Note: the PDK is modified. The flow below ran on ASAP7 with modified .lib files, in which the cells' delays, pin capacitances and power were randomly rescaled. The results are therefore not those of the original ASAP7. The other PDK files (.lef, .gds, wire RC) are unchanged.

<file path="src/rtl/ram_adapter_pkg.sv">
`default_nettype none
// ============================================================================
// Module      : ram_adapter_pkg
// Description : Shared types and helpers for ram_1p_host_adapter: response
//               kind enum, response record and byte-enable expansion.
// Revision    : 1.0 - initial release
// ============================================================================
package ram_adapter_pkg;

   // Data width carried by a response record; the adapter's Width must match.
   localparam int unsigned DataWidth = 32;

   // Widest byte-enable vector the mask expansion handles.
   localparam int unsigned MaxBeW = 64;

   typedef enum logic [1:0] {
      RSP_READ  = 2'd0,
      RSP_WRITE = 2'd1,
      RSP_ERR   = 2'd2
   } rsp_kind_e;

   typedef struct packed {
      logic [DataWidth-1:0] rdata;
      logic                 err;
   } rsp_t;

   // Bit i of the mask follows byte enable i/8; callers truncate to their width.
   function automatic logic [MaxBeW*8-1:0] expand_be(input logic [MaxBeW-1:0] be);
      logic [MaxBeW*8-1:0] mask;
      for (int i = 0; i < MaxBeW*8; i++) begin
         mask[i] = be[i/8];
      end
      return mask;
   endfunction

endpackage
`default_nettype wire

</file>
<file path="src/rtl/ram_adapter_rsp_fifo.sv">
`default_nettype none
// ============================================================================
// Module      : ram_adapter_rsp_fifo
// Description : Synchronous response FIFO, RspDepth entries of Width+1 bits,
//               with occupancy count, full and empty flags.
// Revision    : 1.0 - initial release
// ============================================================================
module ram_adapter_rsp_fifo #(
   parameter  int unsigned Width    = 32,
   parameter  int unsigned RspDepth = 2,
   localparam int unsigned CntW     = $clog2(RspDepth + 1)
) (
   input  logic            clk_i,
   input  logic            rst_ni,
   input  logic            push_i,
   input  logic [Width:0]  wdata_i,
   input  logic            pop_i,
   output logic [Width:0]  rdata_o,
   output logic [CntW-1:0] count_o,
   output logic            full_o,
   output logic            empty_o
);

   localparam int unsigned PtrW = (RspDepth > 1) ? $clog2(RspDepth) : 1;

   logic [Width:0]  mem_q [RspDepth];
   logic [PtrW-1:0] wr_ptr_q, wr_ptr_d;
   logic [PtrW-1:0] rd_ptr_q, rd_ptr_d;
   logic [CntW-1:0] count_q, count_d;

   function automatic logic [PtrW-1:0] next_ptr(input logic [PtrW-1:0] p);
      return (p == PtrW'(RspDepth - 1)) ? '0 : p + PtrW'(1);
   endfunction

   // Pointer and occupancy next-state; simultaneous push and pop keeps count.
   always_comb begin
      wr_ptr_d = push_i ? next_ptr(wr_ptr_q) : wr_ptr_q;
      rd_ptr_d = pop_i  ? next_ptr(rd_ptr_q) : rd_ptr_q;
      count_d  = count_q;
      if (push_i && !pop_i) begin
         count_d = count_q + CntW'(1);
      end else if (!push_i && pop_i) begin
         count_d = count_q - CntW'(1);
      end
   end

   // Storage and pointers; reset clears entries so the head reads zero.
   always_ff @(posedge clk_i or negedge rst_ni) begin
      if (!rst_ni) begin
         for (int i = 0; i < RspDepth; i++) begin
            mem_q[i] <= '0;
         end
         wr_ptr_q <= '0;
         rd_ptr_q <= '0;
         count_q  <= '0;
      end else begin
         if (push_i) begin
            mem_q[wr_ptr_q] <= wdata_i;
         end
         wr_ptr_q <= wr_ptr_d;
         rd_ptr_q <= rd_ptr_d;
         count_q  <= count_d;
      end
   end

   assign rdata_o = mem_q[rd_ptr_q];
   assign count_o = count_q;
   assign full_o  = (count_q == CntW'(RspDepth));
   assign empty_o = (count_q == '0);

endmodule
`default_nettype wire

</file>
<file path="src/rtl/ram_1p_host_adapter.sv">
`default_nettype none
// ============================================================================
// Module      : ram_1p_host_adapter
// Description : Valid/ready host front-end for a single-port RAM with one
//               cycle read latency. Requests are admitted only when a response
//               slot is reserved; responses return in order through a FIFO.
//               Optional macro RAM_ADAPTER_RANGE_CHECK_EN turns addresses at or
//               above Depth into error responses instead of aliasing.
// Revision    : 1.0 - initial release
// ============================================================================
module ram_1p_host_adapter
   import ram_adapter_pkg::*;
#(
   parameter int unsigned Width    = DataWidth,
   parameter int unsigned Depth    = 128,
   parameter int unsigned Aw       = $clog2(Depth),
   parameter int unsigned HostAw   = 16,
   parameter int unsigned RspDepth = 2
) (
   input  logic                clk_i,
   input  logic                rst_ni,
   input  logic                req_valid_i,
   output logic                req_ready_o,
   input  logic                req_write_i,
   input  logic [HostAw-1:0]   req_addr_i,
   input  logic [Width-1:0]    req_wdata_i,
   input  logic [Width/8-1:0]  req_be_i,
   output logic                rsp_valid_o,
   input  logic                rsp_ready_i,
   output logic [Width-1:0]    rsp_rdata_o,
   output logic                rsp_err_o,
   output logic                ram_req_o,
   output logic                ram_write_o,
   output logic [Aw-1:0]       ram_addr_o,
   output logic [Width-1:0]    ram_wdata_o,
   output logic [Width-1:0]    ram_wmask_o,
   input  logic                ram_rvalid_i,
   input  logic [Width-1:0]    ram_rdata_i
);

   localparam int unsigned CntW  = $clog2(RspDepth + 1);
   localparam int unsigned UsedW = CntW + 1;

   logic             accept;
   logic             in_range;
   logic             stage_valid_q, stage_valid_d;
   rsp_kind_e        stage_kind_q, stage_kind_d;
   rsp_t             push_rsp;
   rsp_t             head_rsp;
   logic [Width:0]   head_raw;
   logic             pop;
   logic [CntW-1:0]  fifo_count;
   logic             fifo_full;
   logic             fifo_empty;
   logic [UsedW-1:0] used;

`ifdef RAM_ADAPTER_RANGE_CHECK_EN
   // One extra bit keeps the compare exact even when Depth == 2**HostAw.
   localparam logic [HostAw:0] DepthExt = (HostAw + 1)'(Depth);
   assign in_range  = ({1'b0, req_addr_i} < DepthExt);
   assign rsp_err_o = head_rsp.err;
`else
   logic unused_err;
   assign in_range   = 1'b1;
   assign rsp_err_o  = 1'b0;
   assign unused_err = head_rsp.err;
`endif

   // Host address bits above the RAM address only matter to the range check.
   if (HostAw > Aw) begin : g_addr_hi
      logic unused_addr_hi;
      assign unused_addr_hi = ^req_addr_i[HostAw-1:Aw];
   end

   // Credit: slots held by the FIFO and the stage, minus one freed by this pop.
   assign pop         = !fifo_empty && rsp_ready_i;
   assign used        = UsedW'(fifo_count) + UsedW'(stage_valid_q);
   assign req_ready_o = rst_ni && ((used - UsedW'(pop)) < UsedW'(RspDepth));
   assign accept      = req_valid_i && req_ready_o;

   // RAM request path is purely combinational from the host channel.
   assign ram_req_o   = accept && in_range;
   assign ram_write_o = req_write_i;
   assign ram_addr_o  = req_addr_i[Aw-1:0];
   assign ram_wdata_o = req_wdata_i;
   assign ram_wmask_o = Width'(expand_be(MaxBeW'(req_be_i)));

   // Classify the accepted request so the stage knows what to push next cycle.
   always_comb begin
      stage_valid_d = accept;
      stage_kind_d  = stage_kind_q;
      if (accept) begin
         if (!in_range) begin
            stage_kind_d = RSP_ERR;
         end else if (req_write_i) begin
            stage_kind_d = RSP_WRITE;
         end else begin
            stage_kind_d = RSP_READ;
         end
      end
   end

   // One-entry stage aligning the request with the RAM's late read data.
   always_ff @(posedge clk_i or negedge rst_ni) begin
      if (!rst_ni) begin
         stage_valid_q <= 1'b0;
         stage_kind_q  <= RSP_READ;
      end else begin
         stage_valid_q <= stage_valid_d;
         stage_kind_q  <= stage_kind_d;
      end
   end

   // Build the response record; only reads carry data.
   always_comb begin
      push_rsp.rdata = '0;
      push_rsp.err   = 1'b0;
      case (stage_kind_q)
         RSP_READ: push_rsp.rdata = ram_rdata_i;
         RSP_ERR:  push_rsp.err   = 1'b1;
         default:  ;
      endcase
   end

   ram_adapter_rsp_fifo #(
      .Width    (Width),
      .RspDepth (RspDepth)
   ) u_rsp_fifo (
      .clk_i   (clk_i),
      .rst_ni  (rst_ni),
      .push_i  (stage_valid_q),
      .wdata_i (push_rsp),
      .pop_i   (pop),
      .rdata_o (head_raw),
      .count_o (fifo_count),
      .full_o  (fifo_full),
      .empty_o (fifo_empty)
   );

   assign head_rsp    = rsp_t'(head_raw);
   assign rsp_valid_o = !fifo_empty;
   assign rsp_rdata_o = head_rsp.rdata;

   // The RAM must return data for every read the stage is retiring.
   a_read_has_rvalid : assert property (@(posedge clk_i) disable iff (!rst_ni)
      (stage_valid_q && stage_kind_q == RSP_READ) |-> ram_rvalid_i);

   // Credit accounting guarantees the FIFO is never pushed while full.
   a_no_overflow : assert property (@(posedge clk_i) disable iff (!rst_ni)
      (stage_valid_q && fifo_full) |-> pop);

endmodule
`default_nettype wire

</file>
<file path="config.mk">
export PLATFORM = asap7
export DESIGN_NAME = ram_1p_host_adapter
export DESIGN_NICKNAME = d
export VERILOG_FILES = /design/src/rtl/ram_adapter_pkg.sv /design/src/rtl/ram_adapter_rsp_fifo.sv /design/src/rtl/ram_1p_host_adapter.sv
export SDC_FILE = /design/constraint.sdc
export NUM_CORES = 1
export LEC_CHECK = 0
export ABC_AREA = 1
export BUFFER_PORTS_ARGS = -buffer_cell BUFx2_ASAP7_75t_R
export CAP_MARGIN = 20
export CORE_ASPECT_RATIO = 1.5
export CORE_MARGIN = 2
export CORE_UTILIZATION = 45
export CORNER = TC
export CTS_CLUSTER_SIZE = 8
export DETAILED_ROUTE_END_ITERATION = 7
export PLACE_DENSITY = 0.79
export SLEW_MARGIN = 40
export SYNTH_ARGS = -nofsm -noshare
export SYNTH_HDL_FRONTEND = slang
export SYNTH_SLANG_ARGS = --single-unit
export TC_NLDM_LIB_FILES = /design/modified/asap7sc7p5t_AO_RVT_TT_nldm_211120.lib /design/modified/asap7sc7p5t_INVBUF_RVT_TT_nldm_220122.lib /design/modified/asap7sc7p5t_OA_RVT_TT_nldm_211120.lib /design/modified/asap7sc7p5t_SIMPLE_RVT_TT_nldm_211120.lib /design/modified/asap7sc7p5t_SEQ_RVT_TT_nldm_220123.lib
</file>
<file path="constraint.sdc">
# times in ps, capacitances in fF
create_clock -name clk_i -period 360 [get_ports clk_i]
set_input_delay 108 -clock clk_i [delete_from_list [all_inputs] [get_ports clk_i]]
set_output_delay 108 -clock clk_i [all_outputs]
set_load 1 [all_outputs]
</file>
<file path="asap7_excerpts/config.mk">
# Some lines of asap7/config.mk
# A value set with ?= is a default, which the design's own settings replace.
export DONT_USE_CELLS          = *x1p*_ASAP7* *xp*_ASAP7*
export DONT_USE_CELLS          += SDF* ICG*
export PLACE_DENSITY ?= 0.60
export MIN_ROUTING_LAYER       ?= M2
export MIN_CLK_ROUTING_LAYER   ?= M4
export MAX_ROUTING_LAYER       ?= M7
</file>
<file path="asap7_excerpts/tech.lef">
# Some lines of asap7/lef/asap7_tech_1x_201209.lef
LAYER M1
  TYPE ROUTING ;
  DIRECTION VERTICAL ;
  PITCH 0.036 ;
  WIDTH 0.018 ;
END M1
LAYER M2
  TYPE ROUTING ;
  DIRECTION HORIZONTAL ;
  WIDTH 0.018 ;
  PITCH 0.045 0.036 ;
END M2
LAYER M3
  TYPE ROUTING ;
  DIRECTION VERTICAL ;
  PITCH 0.036 ;
  WIDTH 0.018 ;
END M3
LAYER M4
  TYPE ROUTING ;
  DIRECTION HORIZONTAL ;
  PITCH 0.048 ;
  WIDTH 0.024 ;
END M4
LAYER M5
  TYPE ROUTING ;
  DIRECTION VERTICAL ;
  PITCH 0.048 ;
  WIDTH 0.024 ;
END M5
LAYER M6
  TYPE ROUTING ;
  DIRECTION HORIZONTAL ;
  PITCH 0.064 ;
  WIDTH 0.032 ;
END M6
LAYER M7
  TYPE ROUTING ;
  DIRECTION VERTICAL ;
  PITCH 0.064 ;
  WIDTH 0.032 ;
  TYPE ROUTING ;
  DIRECTION VERTICAL ;
END M7
# Some lines of asap7/lef/asap7sc7p5t_28_R_1x_220121a.lef
SITE asap7sc7p5t
  CLASS CORE ;
  SIZE 0.054 BY 0.270 ;
END asap7sc7p5t
</file>
<file path="asap7_excerpts/setRC.tcl">
# Some lines of asap7/setRC.tcl
# kohm/um and fF/um, for estimates until the routed wires are extracted.
set_layer_rc -layer M2 -resistance 4.62311E-02 -capacitance 1.84542E-01
set_layer_rc -layer M3 -resistance 3.63251E-02 -capacitance 1.53955E-01
set_layer_rc -layer M4 -resistance 2.03083E-02 -capacitance 1.89434E-01
set_layer_rc -layer M5 -resistance 1.93005E-02 -capacitance 1.71593E-01
set_layer_rc -layer M6 -resistance 1.18619E-02 -capacitance 1.76146E-01
set_layer_rc -layer M7 -resistance 1.25311E-02 -capacitance 1.47030E-01
set_wire_rc -signal -resistance 3.23151E-02 -capacitance 1.73323E-01
set_wire_rc -clock -resistance 5.13971E-02 -capacitance 1.44549E-01
</file>
<file path="asap7_excerpts/modified/cells.lib">
/* modified .lib (not the original values) */
/* An excerpt, not the whole library; the values are the modified ones that the flow read. It holds,
   for a selection of cell families, the type with the most total area after synthesis of run 1.
   Some cells of the worst setup path after synthesis of run 1 are included. Delay tables are given
   for some arcs of that path, cut to the rows and columns near its slews and loads. Further tables
   are examples, with their first few index points only. All files have the units and conditions of
   the first. Other cells, attributes and tables are omitted. */
/* /design/modified/asap7sc7p5t_AO_RVT_TT_nldm_211120.lib (modified) */
library (asap7sc7p5t_AO_RVT_TT_nldm_211120) {
  delay_model : table_lookup;
  capacitive_load_unit (1,ff);
  leakage_power_unit : "1pW";
  time_unit : "1ps";
  voltage_unit : "1V";
  nom_voltage : 0.7;
  lu_table_template (delay_template_7x7_x1) {
    variable_1 : input_net_transition;
    variable_2 : total_output_net_capacitance;
  }
  power_lut_template (power_template_7x7_x1) {
    variable_1 : input_transition_time;
    variable_2 : total_output_net_capacitance;
  }
  cell (AO21x2_ASAP7_75t_R) {
    area : 0.10206;
    leakage_power () {
      value : 93.4384;
    }
    pin (Y) {
      direction : output;
      function : "(A1 * A2) + (B)";
      internal_power () {
        related_pin : "B";
        when : "(!A1 * !A2)";
        rise_power (power_template_7x7_x1) {
          index_1 ("5, 10");
          index_2 ("1.44, 2.88");
          values ( \
            "0.236596, 0.248374", \
            "0.23155, 0.242777" \
          );
        }
      }
    }
    pin (A1) {
      direction : input;
      capacitance : 0.534085;
    }
    pin (A2) {
      direction : input;
      capacitance : 0.548928;
    }
    pin (B) {
      direction : input;
      capacitance : 0.549548;
    }
  }
  cell (AOI211x1_ASAP7_75t_R) {
    area : 0.17496;
    pin (Y) {
      direction : output;
      function : "(!A1 * !B * !C) + (!A2 * !B * !C)";
      timing () {
        related_pin : "A2";
        timing_sense : negative_unate;
        timing_type : combinational;
        cell_fall (delay_template_7x7_x1) {
          index_1 ("40, 80, 160, 320");
          index_2 ("0.72, 1.44, 2.88");
          values ( \
            "24.429, 29.4347, 37.6384", \
            "32.5181, 38.8536, 49.2078", \
            "43.5547, 51.7047, 65.5687", \
            "59.3109, 69.9618, 88.33" \
          );
        }
      }
    }
    pin (A1) {
      direction : input;
      capacitance : 0.788498;
    }
    pin (A2) {
      direction : input;
      capacitance : 0.868856;
    }
    pin (B) {
      direction : input;
      capacitance : 0.845445;
    }
    pin (C) {
      direction : input;
      capacitance : 0.925622;
    }
  }
}
/* /design/modified/asap7sc7p5t_INVBUF_RVT_TT_nldm_220122.lib (modified) */
library (asap7sc7p5t_INVBUF_RVT_TT_nldm_211120) {
  lu_table_template (delay_template_7x7_x1) {
    variable_1 : input_net_transition;
    variable_2 : total_output_net_capacitance;
  }
  power_lut_template (power_template_7x7_x1) {
    variable_1 : input_transition_time;
    variable_2 : total_output_net_capacitance;
  }
  cell (BUFx2_ASAP7_75t_R) {
    area : 0.0729;
    leakage_power () {
      value : 77.7628;
    }
    pin (Y) {
      direction : output;
      function : "A";
      timing () {
        related_pin : "A";
        timing_sense : positive_unate;
        timing_type : combinational;
        cell_rise (delay_template_7x7_x1) {
          index_1 ("5, 10, 20");
          index_2 ("1.44, 2.88, 5.76");
          values ( \
            "20.3955, 24.3887, 31.5844", \
            "22.5365, 26.4457, 33.7733", \
            "26.4272, 30.3628, 37.5268" \
          );
        }
      }
      internal_power () {
        related_pin : "A";
        rise_power (power_template_7x7_x1) {
          index_1 ("5, 10");
          index_2 ("1.44, 2.88");
          values ( \
            "0.189434, 0.198493", \
            "0.185461, 0.193768" \
          );
        }
      }
    }
    pin (A) {
      direction : input;
      capacitance : 0.731962;
    }
  }
  cell (INVx1_ASAP7_75t_R) {
    area : 0.04374;
    leakage_power () {
      value : 39.3923;
    }
    pin (Y) {
      direction : output;
      function : "!A";
      timing () {
        related_pin : "A";
        timing_sense : negative_unate;
        timing_type : combinational;
        cell_rise (delay_template_7x7_x1) {
          index_1 ("40, 80, 160");
          index_2 ("2.88, 5.76");
          values ( \
            "43.766, 61.9409", \
            "60.0481, 84.1954", \
            "82.2446, 115.895" \
          );
        }
      }
    }
    pin (A) {
      direction : input;
      capacitance : 0.626127;
    }
  }
}
/* /design/modified/asap7sc7p5t_SIMPLE_RVT_TT_nldm_211120.lib (modified) */
library (asap7sc7p5t_SIMPLE_RVT_TT_nldm_211120) {
  lu_table_template (delay_template_7x7_x1) {
    variable_1 : input_net_transition;
    variable_2 : total_output_net_capacitance;
  }
  cell (AND3x1_ASAP7_75t_R) {
    area : 0.08748;
    leakage_power () {
      value : 59.4484;
    }
    pin (Y) {
      direction : output;
      function : "(A * B * C)";
      timing () {
        related_pin : "A";
        timing_sense : positive_unate;
        timing_type : combinational;
        cell_rise (delay_template_7x7_x1) {
          index_1 ("5, 10, 20");
          index_2 ("0.72, 1.44");
          values ( \
            "36.1403, 42.3812", \
            "38.2784, 44.5974", \
            "43.0074, 49.1448" \
          );
        }
      }
    }
    pin (A) {
      direction : input;
      capacitance : 0.713604;
    }
    pin (B) {
      direction : input;
      capacitance : 0.669148;
    }
    pin (C) {
      direction : input;
      capacitance : 0.668271;
    }
  }
  cell (NAND2x1_ASAP7_75t_R) {
    area : 0.08748;
    leakage_power () {
      value : 59.3031;
    }
    pin (Y) {
      direction : output;
      function : "(!A) + (!B)";
      timing () {
        related_pin : "A";
        timing_sense : negative_unate;
        timing_type : combinational;
        cell_rise (delay_template_7x7_x1) {
          index_1 ("5, 10");
          index_2 ("0.72, 1.44");
          values ( \
            "16.4996, 21.2127", \
            "19.2271, 24.0949" \
          );
        }
      }
    }
    pin (A) {
      direction : input;
      capacitance : 1.24763;
    }
    pin (B) {
      direction : input;
      capacitance : 1.24782;
    }
  }
  cell (NOR2x1_ASAP7_75t_R) {
    area : 0.08748;
    leakage_power () {
      value : 34.4664;
    }
    pin (Y) {
      direction : output;
      function : "(!A * !B)";
      timing () {
        related_pin : "A";
        timing_sense : negative_unate;
        timing_type : combinational;
        cell_rise (delay_template_7x7_x1) {
          index_1 ("5, 10, 20");
          index_2 ("0.72, 1.44, 2.88");
          values ( \
            "13.9592, 18.179, 26.4922", \
            "16.2207, 20.4739, 28.8302", \
            "19.8113, 24.544, 32.9452" \
          );
        }
      }
    }
    pin (A) {
      direction : input;
      capacitance : 1.36185;
    }
    pin (B) {
      direction : input;
      capacitance : 1.38336;
    }
  }
  cell (OR3x1_ASAP7_75t_R) {
    area : 0.08748;
    leakage_power () {
      value : 80.0171;
    }
    pin (Y) {
      direction : output;
      function : "(A) + (B) + (C)";
      timing () {
        related_pin : "A";
        timing_sense : positive_unate;
        timing_type : combinational;
        cell_rise (delay_template_7x7_x1) {
          index_1 ("5, 10");
          index_2 ("0.72, 1.44, 2.88");
          values ( \
            "11.9742, 14.7285, 19.9626", \
            "13.4824, 16.2314, 21.4738" \
          );
        }
      }
    }
    pin (A) {
      direction : input;
      capacitance : 0.550103;
    }
    pin (B) {
      direction : input;
      capacitance : 0.514348;
    }
    pin (C) {
      direction : input;
      capacitance : 0.514614;
    }
  }
  cell (TIEHIx1_ASAP7_75t_R) {
    area : 0.04374;
    leakage_power () {
      value : 0.63132;
    }
    pin (H) {
      direction : output;
      function : "1";
    }
  }
  cell (XOR2x2_ASAP7_75t_R) {
    area : 0.16038;
    leakage_power () {
      value : 129.219;
    }
    pin (Y) {
      direction : output;
      function : "(A * !B) + (!A * B)";
      timing () {
        related_pin : "A";
        timing_sense : positive_unate;
        timing_type : combinational;
        when : "!B";
        cell_rise (delay_template_7x7_x1) {
          index_1 ("5, 10, 20");
          index_2 ("1.44, 2.88, 5.76");
          values ( \
            "36.9557, 43.2232, 53.9647", \
            "38.891, 45.1542, 55.8956", \
            "42.4794, 48.7134, 59.4173" \
          );
        }
      }
    }
    pin (A) {
      direction : input;
      capacitance : 0.95767;
    }
    pin (B) {
      direction : input;
      capacitance : 1.01091;
    }
  }
}
/* /design/modified/asap7sc7p5t_SEQ_RVT_TT_nldm_220123.lib (modified) */
library (asap7sc7p5t_SEQ_RVT_TT_nldm_220123) {
  lu_table_template (delay_template_7x7) {
    variable_1 : input_net_transition;
    variable_2 : total_output_net_capacitance;
  }
  power_lut_template (passive_power_template_7x1) {
    variable_1 : input_transition_time;
  }
  cell (DFFASRHQNx1_ASAP7_75t_R) {
    area : 0.37908;
    leakage_power () {
      value : 213.531;
    }
    pin (QN) {
      direction : output;
      function : "IQN";
      timing () {
        related_pin : "CLK";
        timing_sense : non_unate;
        timing_type : rising_edge;
        cell_fall (delay_template_7x7) {
          index_1 ("5, 10");
          index_2 ("5.76, 11.52");
          values ( \
            "130.645, 165.661", \
            "133.447, 168.47" \
          );
        }
      }
    }
    pin (CLK) {
      direction : input;
      capacitance : 0.476786;
      internal_power () {
        when : "(!D * !RESETN * !SETN * !QN)";
        rise_power (passive_power_template_7x1) {
          index_1 ("5, 10, 20");
          values ( \
            "0.336438, 0.332776, 0.326627" \
          );
        }
      }
    }
    pin (D) {
      direction : input;
      capacitance : 0.578529;
    }
    pin (RESETN) {
      direction : input;
      capacitance : 0.761984;
    }
    pin (SETN) {
      direction : input;
      capacitance : 1.11183;
    }
    ff (IQN,IQNN) {
      clear : "!SETN";
      clocked_on : "CLK";
      next_state : "!D";
      preset : "!RESETN";
    }
  }
}
</file>
Results with the modified .lib:
## Yosys cells after proc, flatten, opt, wreduce, memory -nomap -nowiden

Index checks and enable logic that the tools add are counted.

- Reductions and logical operators: 12
- $lt $le $gt $ge: 4
- Muxes and demuxes: 13
- Equality and inequality tests: 1
- Add/subtract/negate cells: 6
- Bitwise logic cells: 2

Operators with widths:

| kind | count |
|---|---|
| 33-bit 2-to-1 mux | 4 |
| 66-bit bitwise mux | 1 |
| 33-bit demux with 1-bit select | 1 |
| 32-bit 2-to-1 mux | 1 |
| 1-bit logical AND | 6 |
| 2-bit greater-or-equal comparator (second input constant) | 2 |
| 2-bit zero test | 2 |
| 1-bit 2-to-1 mux | 4 |
| 2-bit 2-to-1 mux | 2 |
| 1-bit inverter with 2-bit output | 2 |
| 2-bit by 1-bit adder with 3-bit output | 1 |
| 1-bit zero test | 3 |
| 3-bit by 2-bit < comparator with 1-bit output (second input constant) | 1 |
| 3-bit by 1-bit subtractor with 3-bit output | 1 |
| 1-bit adder (second input constant) | 2 |
| 2-bit by 1-bit adder with 2-bit output (second input constant) | 1 |
| 2-bit == test (second input constant) | 1 |
| 2-bit by 1-bit < comparator with 1-bit output (second input constant) | 1 |
| 2-bit nonzero test | 1 |
| 2-bit by 1-bit subtractor with 2-bit output (second input constant) | 1 |

- Input port bits: 90
- Bits in registers: 73
- Output and inout bits: 108
- Word-level logic and storage cells: 45

## Longest topological paths before layout

Gate-level depths: netlist of run 1.

- Word-level depth: 7
- Depth in mapped cells: 5
- Depth with buffers taken out: 5

## Cells and area by module

Synthesis of run 1 repeated with hierarchy kept, for this count alone.

- Cell total of the unflattened synthesis: 514
- Area, all modules: 63.525 um^2

Modules (own cells, without submodules):

| module | times used | cells each | area each (um^2) |
|---|---|---|---|
| ram_adapter_rsp_fifo | 1 | 381 | 52.590 |
| ram_1p_host_adapter | 1 | 133 | 10.935 |

## Least setup slack after synthesis of run 1

No wires, ideal clock.

- Path type: reg-to-output
- Start point: register stage_valid_q
- End point: output ram_req_o
- Required time: 252.0 ps
- Path slack: -10.0 ps
- Arrival: 262.0 ps
- Stages on the path, launching flop included: 3
- Cell sequence: DFFASRHQNx1 > INVx1 > AOI211x1

- Cells in the longest elaborated chain, start to end: 5

Ends and longest elaborated chain:

| item | line | text |
|---|---|---|
| start, declared | ram_1p_host_adapter.sv:46 | `logic stage_valid_q, stage_valid_d;` |
| start signal, assigned | ram_1p_host_adapter.sv:109 | `stage_valid_q <= stage_valid_d;` |
| 2-bit by 1-bit adder with 3-bit output | ram_1p_host_adapter.sv:77 | `assign used = UsedW'(fifo_count) + UsedW'(stage_valid_q);` |
| 3-bit by 1-bit subtractor with 3-bit output | ram_1p_host_adapter.sv:78 | `assign req_ready_o = rst_ni && ((used - UsedW'(pop)) < UsedW'(RspDepth));` |
| 3-bit by 2-bit < comparator with 1-bit output | ram_1p_host_adapter.sv:78 |  |
| 1-bit logical AND | ram_1p_host_adapter.sv:78 |  |
| 1-bit logical AND | ram_1p_host_adapter.sv:79 | `assign accept = req_valid_i && req_ready_o;` |
| end, declared | ram_1p_host_adapter.sv:32 | `output logic ram_req_o,` |

No other way between the ends.

## Worst setup path in the final report of run 1

- Start point: register u_rsp_fifo.rd_ptr_q
- End point: output rsp_rdata_o[11]

- Cells in the longest elaborated chain, start to end: 4

Ends and longest elaborated chain:

| item | line | text |
|---|---|---|
| start, declared | ram_adapter_rsp_fifo.sv:28 | `logic [PtrW-1:0] rd_ptr_q, rd_ptr_d;` |
| start signal, assigned | ram_adapter_rsp_fifo.sv:61 | `rd_ptr_q <= rd_ptr_d;` |
| 1-bit inverter with 2-bit output (not written as such) | ram_adapter_rsp_fifo.sv:66 | `assign rdata_o = mem_q[rd_ptr_q];` |
| 33-bit 2-to-1 mux (not written as such) (3 in a row) | ram_adapter_rsp_fifo.sv:66 |  |
| end, declared | ram_1p_host_adapter.sv:30 | `output logic [Width-1:0] rsp_rdata_o,` |

No other way between the ends. The select of a mux whose other input is x is not followed.

## Use of the excerpt's cells after synthesis of run 1

Instances and area:

| cell | count | total area (um^2) |
|---|---|---|
| DFFASRHQNx1 | 70 | 26.536 |
| AO21x2 | 60 | 6.124 |
| BUFx2 | 82 | 5.978 |
| AND3x1 | 64 | 5.599 |
| INVx1 | 68 | 2.974 |
| NOR2x1 | 33 | 2.887 |
| XOR2x2 | 3 | 0.481 |
| AOI211x1 | 1 | 0.175 |
| NAND2x1 | 2 | 0.175 |
| OR3x1 | 1 | 0.087 |
| TIEHIx1 | 1 | 0.044 |
| types not in the excerpt (13) | 68 | 6.736 |
| total | 453 | 57.795 |

## Slew, load and delay along the worst setup path after synthesis of run 1

No wires, ideal clock.

- Path type: reg-to-output
- Clock arrival at the launching flip-flop: 0.0 ps

Arc by arc:

| cell | arc | edges | slew at the input (ps) | output load (fF) | arc delay (ps) | arrival at the output (ps) |
|---|---|---|---|---|---|---|
| DFFASRHQNx1 | CLK -> QN | rise -> fall | 0.0 | 8.42 | 144.0 | 144.0 |
| INVx1 | A -> Y | fall -> rise | 117.9 | 2.92 | 71.0 | 215.0 |
| AOI211x1 | A2 -> Y | rise -> fall | 83.1 | 2.50 | 47.1 | 262.0 |

- Arrival: 262.0 ps
- Required time: 252.0 ps
- Path slack: -10.0 ps

Results with the modified .lib:
==> results of run 1 <==
[worst paths after layout]
kind                                            from              endpoint  slack (ps)  cells after the start
worst max-delay path             u_rsp_fifo.rd_ptr_q       rsp_rdata_o[11]        -101                      5
worst min-delay path                     req_valid_i       stage_kind_q[0]          39                      3
worst max register to register         stage_valid_q  u_rsp_fifo.mem_q[30]          12                      5
worst min register to register  u_rsp_fifo.mem_q[47]  u_rsp_fifo.mem_q[47]         104                      2
max in group asynchronous                     rst_ni  u_rsp_fifo.mem_q[14]         259                      2
min in group asynchronous                     rst_ni  u_rsp_fifo.mem_q[57]          42                      2
[metrics by stage]
step	setup WS [ps]	TNS (ps)	cells	util (%)
final	-101	-3136	640	55.5
after CTS	-101	-3179	639	54.9
after global routing	-112	-3534	640	55.5
after floorplan	-1.44	-74.6	522	-
after detailed placement	-21.2	-322	616	51.2
after global placement	-18.8	-203	616	51.2
[state kept, by name, indices dropped and copies added, names as in the netlist]
signal and flops:
stage_valid_q 1, stage_kind_q 1, u_rsp_fifo.count_o 2, u_rsp_fifo.wr_ptr_q 1
u_rsp_fifo.rd_ptr_q 1, u_rsp_fifo.mem_q 64
[layer usage]
metal	up-vias	wire length [microns]	track usage, %
M1	1454	-	-
M2	2059	389	12.1
M3	240	593	12.3
M4	154	119	2.11
M5	20	88	3.39
M6	0	3	0.309
M7	-	0	0
[power by group through the flow]
stage               sequential (mW)  combinational, mW  clock (mW)
floorplan                     0.509              0.476           0
global placement              0.509              0.606           0
detailed placement            0.511              0.611           0
CTS                           0.515              0.725       0.147
global route                  0.526              0.763       0.155
finish                        0.521              0.731       0.147
[synth_stat cells]
| cell | instances |
|---|---|
| AOI211x1 | 1 |
| TIEHIx1 | 1 |
| INVx4 | 2 |
| BUFx4 | 1 |
| AND2x2 | 1 |
| OR3x1 | 1 |
| TIELOx1 | 1 |
| DFFASRHQNx1 | 70 |
| INVx1 | 68 |
| BUFx6f | 6 |
| XOR2x2 | 3 |
| AND3x1 | 64 |
| NAND2x1 | 2 |
| NOR2x1 | 33 |
| AO21x1 | 38 |
| BUFx5 | 4 |
| AO21x2 | 60 |
| XNOR2x2 | 1 |
| NAND2x2 | 1 |
| BUFx3 | 6 |
| INVx3 | 1 |
| BUFx2 | 82 |
| NOR2x2 | 2 |
| AOI21x1 | 4 |
[cell type report]
class	instances	share of cell area, %
repair buffers	103	13.9
clock inverters	2	0.127
flip-flops and latches	70	38.6
clock buffers	12	1.84
multi-input cells	211	31.7
tie cells	71	4.51
well taps	100	4.24
inverters	71	5.04
[worst register-to-register path: stages, from the launching register on]
cell and delay [ps]:
DFFASRHQNx1 109, BUFx3 46, NOR2x2 29, BUFx6f 43, CKINVDCx8 60, AO21x2 34
[timing repair]
| action | in CTS | in global routing |
|---|---|---|
| gates cloned | 4 | 0 |
| pin swaps | 3 | 1 |
| endpoints found under the setup margin | 68 | 73 |
| resized for setup | 69 | 10 |
| setup buffers | 5 | 1 |
[cell families after synthesis]
logic type             count (synthesis)  share of synthesized area, %
AO/OA/AOI/OAI                        103                          17.5
flip-flops                            70                          45.9
buffers and inverters                170                          19.3
XOR/XNOR                               4                          1.11
AND/OR/NAND/NOR                      104                          16.0
other                                  2                         0.151
==> flow_summary.toml, run 1 <==
[grt]
grt.total_usage_pct = 6.15
grt_pass1_wl_microns = 1900
grt_max_degree = 71
grt_pass1_vias = 3785
overflow = 0

[power]
p_per_area_nw_per_um2 = 20300
p_clk_share_pct = 10.5
seq_power_share_pct = 37.2
switching_share_pct = 34.9
power.switching_mw = 0.488
ir_drop_mv = 4.30
p_leak_nw = 31.1
power.internal_mw = 0.910
p_comb_share_pct = 52.3
power_mw = 1.40

[drt]
drtAntennaViolNets = 0
vias_per_cell = 6.14
vias = 3927
drtIter0Drc = 116
wirelength_microns = 1200
dr.pass1.iters = 4
routedWlPerCell_microns = 1.87
route.detailed.drc = 0

[setup_path]
critical_path.slowest_cell = "DFFASRHQNx1"
end_kind = "primary output"
start_kind = "register"
crit_type = "register to primary output"
crit_buf_inv = 3
cp_slowest_stage_delay_ps = 106
cp.arrival_ps = 353
required_ps = 252
cp_max_fo = 8
path_cells = "BUFx5, BUFx12f, NOR2x2, AO21x1, BUFx3"
cpLargestDelayFamily = "buffers and inverters"

[placed_design]
portBuffers = 72
dpl_cell_area_sq_um = 63.4
routabilityCongestion = 0.564
dp_hpwl_microns = 805

[synth]
ys_seq_elements = 70
yosys.area.top_type = "DFFASRHQNx1"
syn_area_sq_um = 57.8
yosys.area.top_type_share_pct = 45.9
synth_cell_type_count = 24
synth_area_leaders = "DFFASRHQNx1 46%, AO21x2 11%, BUFx2 10%, AND3x1 9.7%, AO21x1 5.8%"
syn_inst = 453
ys_seq_area_share_pct = 45.9
ys_warn_count = 1
avgSynthCellArea_sq_um = 0.128

[clock_network]
numCtsBuffers = 9
cts_hold_buf = 0
clk_latency_ps = 79
clkTransAtPathRegs_ps = 26
clk_path_buf_depth = 2
cts_root_buffer = "BUFx4"
ctsHtreeMaxLevel = 3
clock-sinks = 70
cts_tree = "built"

[layout]
nFillCells = 680
regArea_sq_um = 26.5
multi_input_comb_area_sq_um = 21.8
drive_gt1_share_pct = 40.4
synthToLayoutAreaGrowth_pct = 19.0
final_cell_mix = "70 x DFFASRHQNx1, 70 x TIEHIx1, 69 x INVx1, 64 x AND3x1, 61 x AO21x2"
nNetsFinal = 627
final_cell_area_sq_um = 68.8
diodes = 0

[sta]
rsz0062_at_grt = "true"
fin_worst_skew_ps = 5.37
slew_headroom_pct = 52.2
max_freq_ghz = 2.17
drv_slew = 0
setup_viol = 35
worstMarginPinSlew_ps = 153
hold_viol_final = 0
post-route-period-util_pct = 128
fin_ws_ps = -101
whs_ps = 39.0
min_period_ps = 461

[floorplanning]
coreArea_sq_um = 124
die_area_sq_um = 237
initial_core_util_pct = 46.6
num_rows = 50
die_h_microns = 17.9
fp.dieW_microns = 13.3
boundaryPins = 198

[run_status]
status = "finished, violations left"
violations = "setup timing"

[run]
max-cap-violations = 0

[hold_path]
hp-class = "input pin to register"
Note: power is estimated with default switching activity, not from simulation.
==> inputs of run 2 (changes only) <==
Settings changed: CORE_ASPECT_RATIO 1.5 to 1.1.
Results with the modified .lib:
==> flow_summary.toml, run 2 (synthesized netlist as in run 1, its figures left out) <==
[drt]
dr.pass1.iters = 4
wl_m2_microns = 425
wirelength_microns = 1290
m3WireLength_microns = 619
vias = 3992
drtAntennaViolNets = 0
dr_wl_m4_microns = 139
vias_per_cell = 6.34
route.detailed.drc = 0
routedWlPerCell_microns = 2.04
drtIter0Drc = 72

[hold_path]
hp-class = "input pin to register"
whs_path_depth = 3

[sta]
post-route-period-util_pct = 126
worstMarginPinSlew_ps = 143
fin_worst_skew_ps = 5.73
drv_slew = 0
fin_setup_tns_ps = -2987
rsz0062_at_grt = "true"
min_period_ps = 452
max_freq_ghz = 2.21
slew_headroom_pct = 55.4
setup_viol = 35
hold_viol_final = 0
fin_ws_ps = -92.0

[setup_path]
end_kind = "primary output"
start_kind = "register"
r2r_cells = 5
crit_type = "register to primary output"
cp.arrival_ps = 344
cp_max_fo = 9
required_ps = 252

[power]
p_leak_nw = 31.7
p_per_area_nw_per_um2 = 20100
power_mw = 1.37
ir_drop_mv = 10.3

[clock_network]
cts_hold_buf = 0
clk_latency_ps = 81
clock-sinks = 70
ctsHtreeMaxLevel = 3
numCtsBuffers = 9
clkTransAtPathRegs_ps = 28
cts_tree = "built"
clk_path_buf_depth = 2
cts_root_buffer = "BUFx4"

[layout]
synthToLayoutAreaGrowth_pct = 17.7
largest_reg_flops = 64
final_cell_area_sq_um = 68.0
nNetsFinal = 629
final_util_pct = 54.5
diodes = 0
drive_gt1_share_pct = 38.2
nFillCells = 671
top_register = "u_rsp_fifo.mem_q"
final_cell_mix = "70 x DFFASRHQNx1, 70 x TIEHIx1, 67 x INVx1, 64 x AND3x1, 61 x AO21x2"

[grt]
overflow = 0
grt_pass1_vias = 3771
grt.total_usage_pct = 6.42
grt_max_degree = 71
grt_pass1_wl_microns = 1930

[floorplanning]
die_h_microns = 15.9
die_area_sq_um = 235
boundaryPins = 198
coreArea_sq_um = 125
fp.dieW_microns = 14.8
num_rows = 43
initial_core_util_pct = 46.3

[placed_design]
portBuffers = 72
dp_hpwl_microns = 803
routabilityCongestion = 0.544
dpl_cell_area_sq_um = 62.4
dp_slack_ps = -17.0

[run]
max-cap-violations = 0

[run_status]
violations = "setup timing"
status = "finished, violations left"
[run 2: changes by cell type in the layout (fill, tap and decap cells not counted), moves of 2 or more]
| cell | delta |
|---|---|
| BUFx2 | +16 |
| NOR2x1 | +16 |
| NOR2x2 | -16 |
| BUFx3 | -14 |
| BUFx4f | +3 |
| BUFx6f | -3 |
| BUFx4 | -2 |
| INVx1 | -2 |
[run 2: final cells by class]
class / instances / area, sq um / area share [%]
Sequential cell: 70 / 26.5 / 39.0
Tap cell: 86 / 2.51 / 3.69
Inverter: 71 / 3.62 / 5.32
Clock buffer: 13 / 1.39 / 2.04
Tie cell: 71 / 3.11 / 4.57
Timing Repair Buffer: 104 / 9.59 / 14.1
Multi-Input combinational cell: 211 / 20.9 / 30.7
Clock inverter: 3 / 0.262 / 0.386
Timing Repair inverter: 1 / 0.117 / 0.171
[run 2: path summary, 6_finish.rpt]
kind | slack (ps) | from | end
max reg2reg | 6 | stage_valid_q | u_rsp_fifo.mem_q[7]
min reg2reg | 105 | u_rsp_fifo.mem_q[47] | u_rsp_fifo.mem_q[47]
min | 37 | req_valid_i | stage_kind_q[0]
max | -92 | u_rsp_fifo.rd_ptr_q | rsp_rdata_o[9]
min in group asynchronous | 39 | rst_ni | u_rsp_fifo.mem_q[5]
max in group asynchronous | 263 | rst_ni | u_rsp_fifo.mem_q[53]
[run 2: repair_timing]
item | CTS | global route
pin swaps | 3 | 6
setup buffers | 4 | 4
setup endpoints to repair | 99 | 99
gates resized for setup | 57 | 20
cloned | 4 | 6
[run 2: critical path: stages (launching register included)]
cell	delay, ps
DFFASRHQNx1	98
BUFx5	51
BUFx12f	35
NOR2x1	23
AO21x1	28
BUFx2	26
[run 2: stage by stage]
stage | hold WS [ps] | cells
2_1_floorplan | 73.7 | 522
3_3_place_gp | 105 | 598
5_1_grt | 32.7 | 630
3_5_place_dp | 107 | 598
4_1_cts | 34.6 | 622
6_report | 36.9 | 630
[run 2: per-layer routing]
| metal | share of wire (%) | GRT usage, % | up-vias |
|---|---|---|---|
| M5 | 7.5 | 3.21 | 29 |
| M7 | 0 | 0 | - |
| M1 | - | - | 1460 |
| M4 | 11 | 2.35 | 160 |
| M2 | 33 | 12.6 | 2084 |
| M3 | 48 | 13.1 | 259 |
| M6 | 0.31 | 0.292 | 0 |
[run 2: power breakdown]
group,switching [mW],internal (mW)
logic,0.314,0.378
clock network,0.0900,0.0767
registers,0.0710,0.438
total,0.476,0.893
==> inputs of run 3 (changes only) <==
Settings changed: CORE_MARGIN 2 to 3, CORE_UTILIZATION 45 to 29, PLACE_DENSITY 0.79 to unset.
Results with the modified .lib:
==> flow_summary.toml, run 3 (synthesized netlist as in run 1, its figures left out) <==
[run_status]
status = "finished, violations left"
violations = "setup timing"

[drt]
vias = 3896
routedWlPerCell_microns = 2.10
drtIter0Drc = 59
vias_per_cell = 5.98
dr.pass1.iters = 3
wirelength_microns = 1370
drtAntennaViolNets = 0
route.detailed.drc = 0

[layout]
final_cells = 652
drive_gt1_share_pct = 38.8
synthToLayoutAreaGrowth_pct = 18.3
nFillCells = 952
final_cell_mix = "70 x DFFASRHQNx1, 70 x TIEHIx1, 69 x INVx1, 64 x AND3x1, 61 x AO21x2"
nNetsFinal = 631
top_register = "u_rsp_fifo.mem_q"
largest_reg_flops = 64
diodes = 0

[grt]
grt_pass1_vias = 3573
grt_use_m3_pct = 7.04
gr-usage-m4_pct = 2.88
overflow = 0
grt_max_degree = 48
grt.total_usage_pct = 4.02
use_m2_pct = 8.00
grt_pass1_wl_microns = 2030
busiest_layer = "M2"

[placed_design]
routabilityCongestion = 0.512
portBuffers = 72
dp_slack_ps = -17.0
place_inst = 627
dp_hpwl_microns = 969

[power]
p_leak_nw = 31.0
p_per_area_nw_per_um2 = 20000
ir_drop_mv = 3.54

[sta]
drv_slew = 0
max_freq_ghz = 2.21
post-route-period-util_pct = 125
slew_headroom_pct = 61.1
hold_viol_final = 0
worstMarginPinSlew_ps = 125
setup_viol = 35
fin_worst_skew_ps = 6.06
rsz0062_at_grt = "true"
fin_ws_ps = -91.6
min_period_ps = 452

[floorplanning]
boundaryPins = 198
num_rows = 53
coreArea_sq_um = 192
die_h_microns = 20.8
die_area_sq_um = 405
initial_core_util_pct = 30.2
fp.dieW_microns = 19.5

[hold_path]
hp-class = "input pin to asynchronous set/reset pin"

[run]
max-cap-violations = 0

[clock_network]
clk_latency_ps = 81
numCtsBuffers = 9
clkTransAtPathRegs_ps = 29
clock-sinks = 70
ctsHtreeMaxLevel = 3
cts_hold_buf = 0
cts_root_buffer = "BUFx4"
cts_tree = "built"
clk_path_buf_depth = 2

[setup_path]
required_ps = 252
cp_max_fo = 8
cp_common_cell = "BUFx3"
path_cells = "BUFx3, BUFx6f, NOR2x1, AO21x1, BUFx3"
cp_slowest_stage_delay_ps = 107
cpLargestDelayFamily = "flip-flops"
crit_buf_inv = 3
crit_type = "register to primary output"
critical_path.slowest_cell = "DFFASRHQNx1"
end_kind = "primary output"
cp.arrival_ps = 344
start_kind = "register"
run 3: final timing paths:
check	cells after the start	to	startpoint	slack, ps
worst max-delay path	5	rsp_rdata_o[6]	u_rsp_fifo.rd_ptr_q	-92
worst min-delay path	2	u_rsp_fifo.mem_q[38]	rst_ni	41
worst min register to register	2	u_rsp_fifo.mem_q[39]	u_rsp_fifo.mem_q[39]	106
min in group clk_i	3	stage_kind_q[0]	req_valid_i	42
worst max register to register	5	u_rsp_fifo.mem_q[9]	stage_valid_q	12
max in group asynchronous	5	u_rsp_fifo.mem_q[1]	rst_ni	123
run 3: timing repair:
action | 4_1_cts | 5_1_grt
gates resized for setup | 42 | 16
gates cloned | 3 | 0
setup endpoints to repair | 67 | 50
setup buffers | 4 | 1
pin swaps | 2 | 2
run 3: through the flow:
step                      cell area, sq um  total power [mW]  utilization (%)  setup TNS [ps]  hold WS (ps)
after floorplan                       60.9             0.984                -           -74.6          73.7
after global placement                64.1              1.13             33.4           -24.1           105
after detailed placement              64.1              1.14             33.4           -33.7           105
after CTS                             67.3              1.36             35.1           -3222          37.7
after global routing                  68.4              1.42             35.7           -3604          36.3
final                                 68.4              1.37             35.7           -3031          40.8
run 3: worst reg2reg max path: stages, from the launching register on:
cell         delay (ps)
DFFASRHQNx1         121
BUFx6f               43
NOR2x2               25
BUFx3                47
AND3x1               66
AO21x2               20
run 3: where the power goes:
group          switching (mW)  leakage [nW]  internal [mW]
combinational           0.314          21.9          0.384
clock                  0.0853          1.05         0.0745
sequential             0.0716          8.06          0.438
total                   0.471          31.0          0.897
run 3: layout make-up:
class | instances | area [sq um] | area share (%)
Tap cell | 106 | 3.09 | 4.52
Clock inverter | 3 | 0.175 | 0.256
Tie cell | 71 | 3.11 | 4.54
Sequential cell | 70 | 26.5 | 38.8
Inverter | 71 | 3.25 | 4.76
Multi-Input combinational cell | 211 | 21.1 | 30.9
Clock buffer | 13 | 1.39 | 2.03
Timing Repair Buffer | 107 | 9.68 | 14.2
run 3: layer usage:
metal | wire, microns | part of all wire, %
M5 | 93 | 6.8
M2 | 497 | 36
M3 | 586 | 43
M4 | 187 | 14
M6 | 2 | 0.15
M7 | 0 | 0
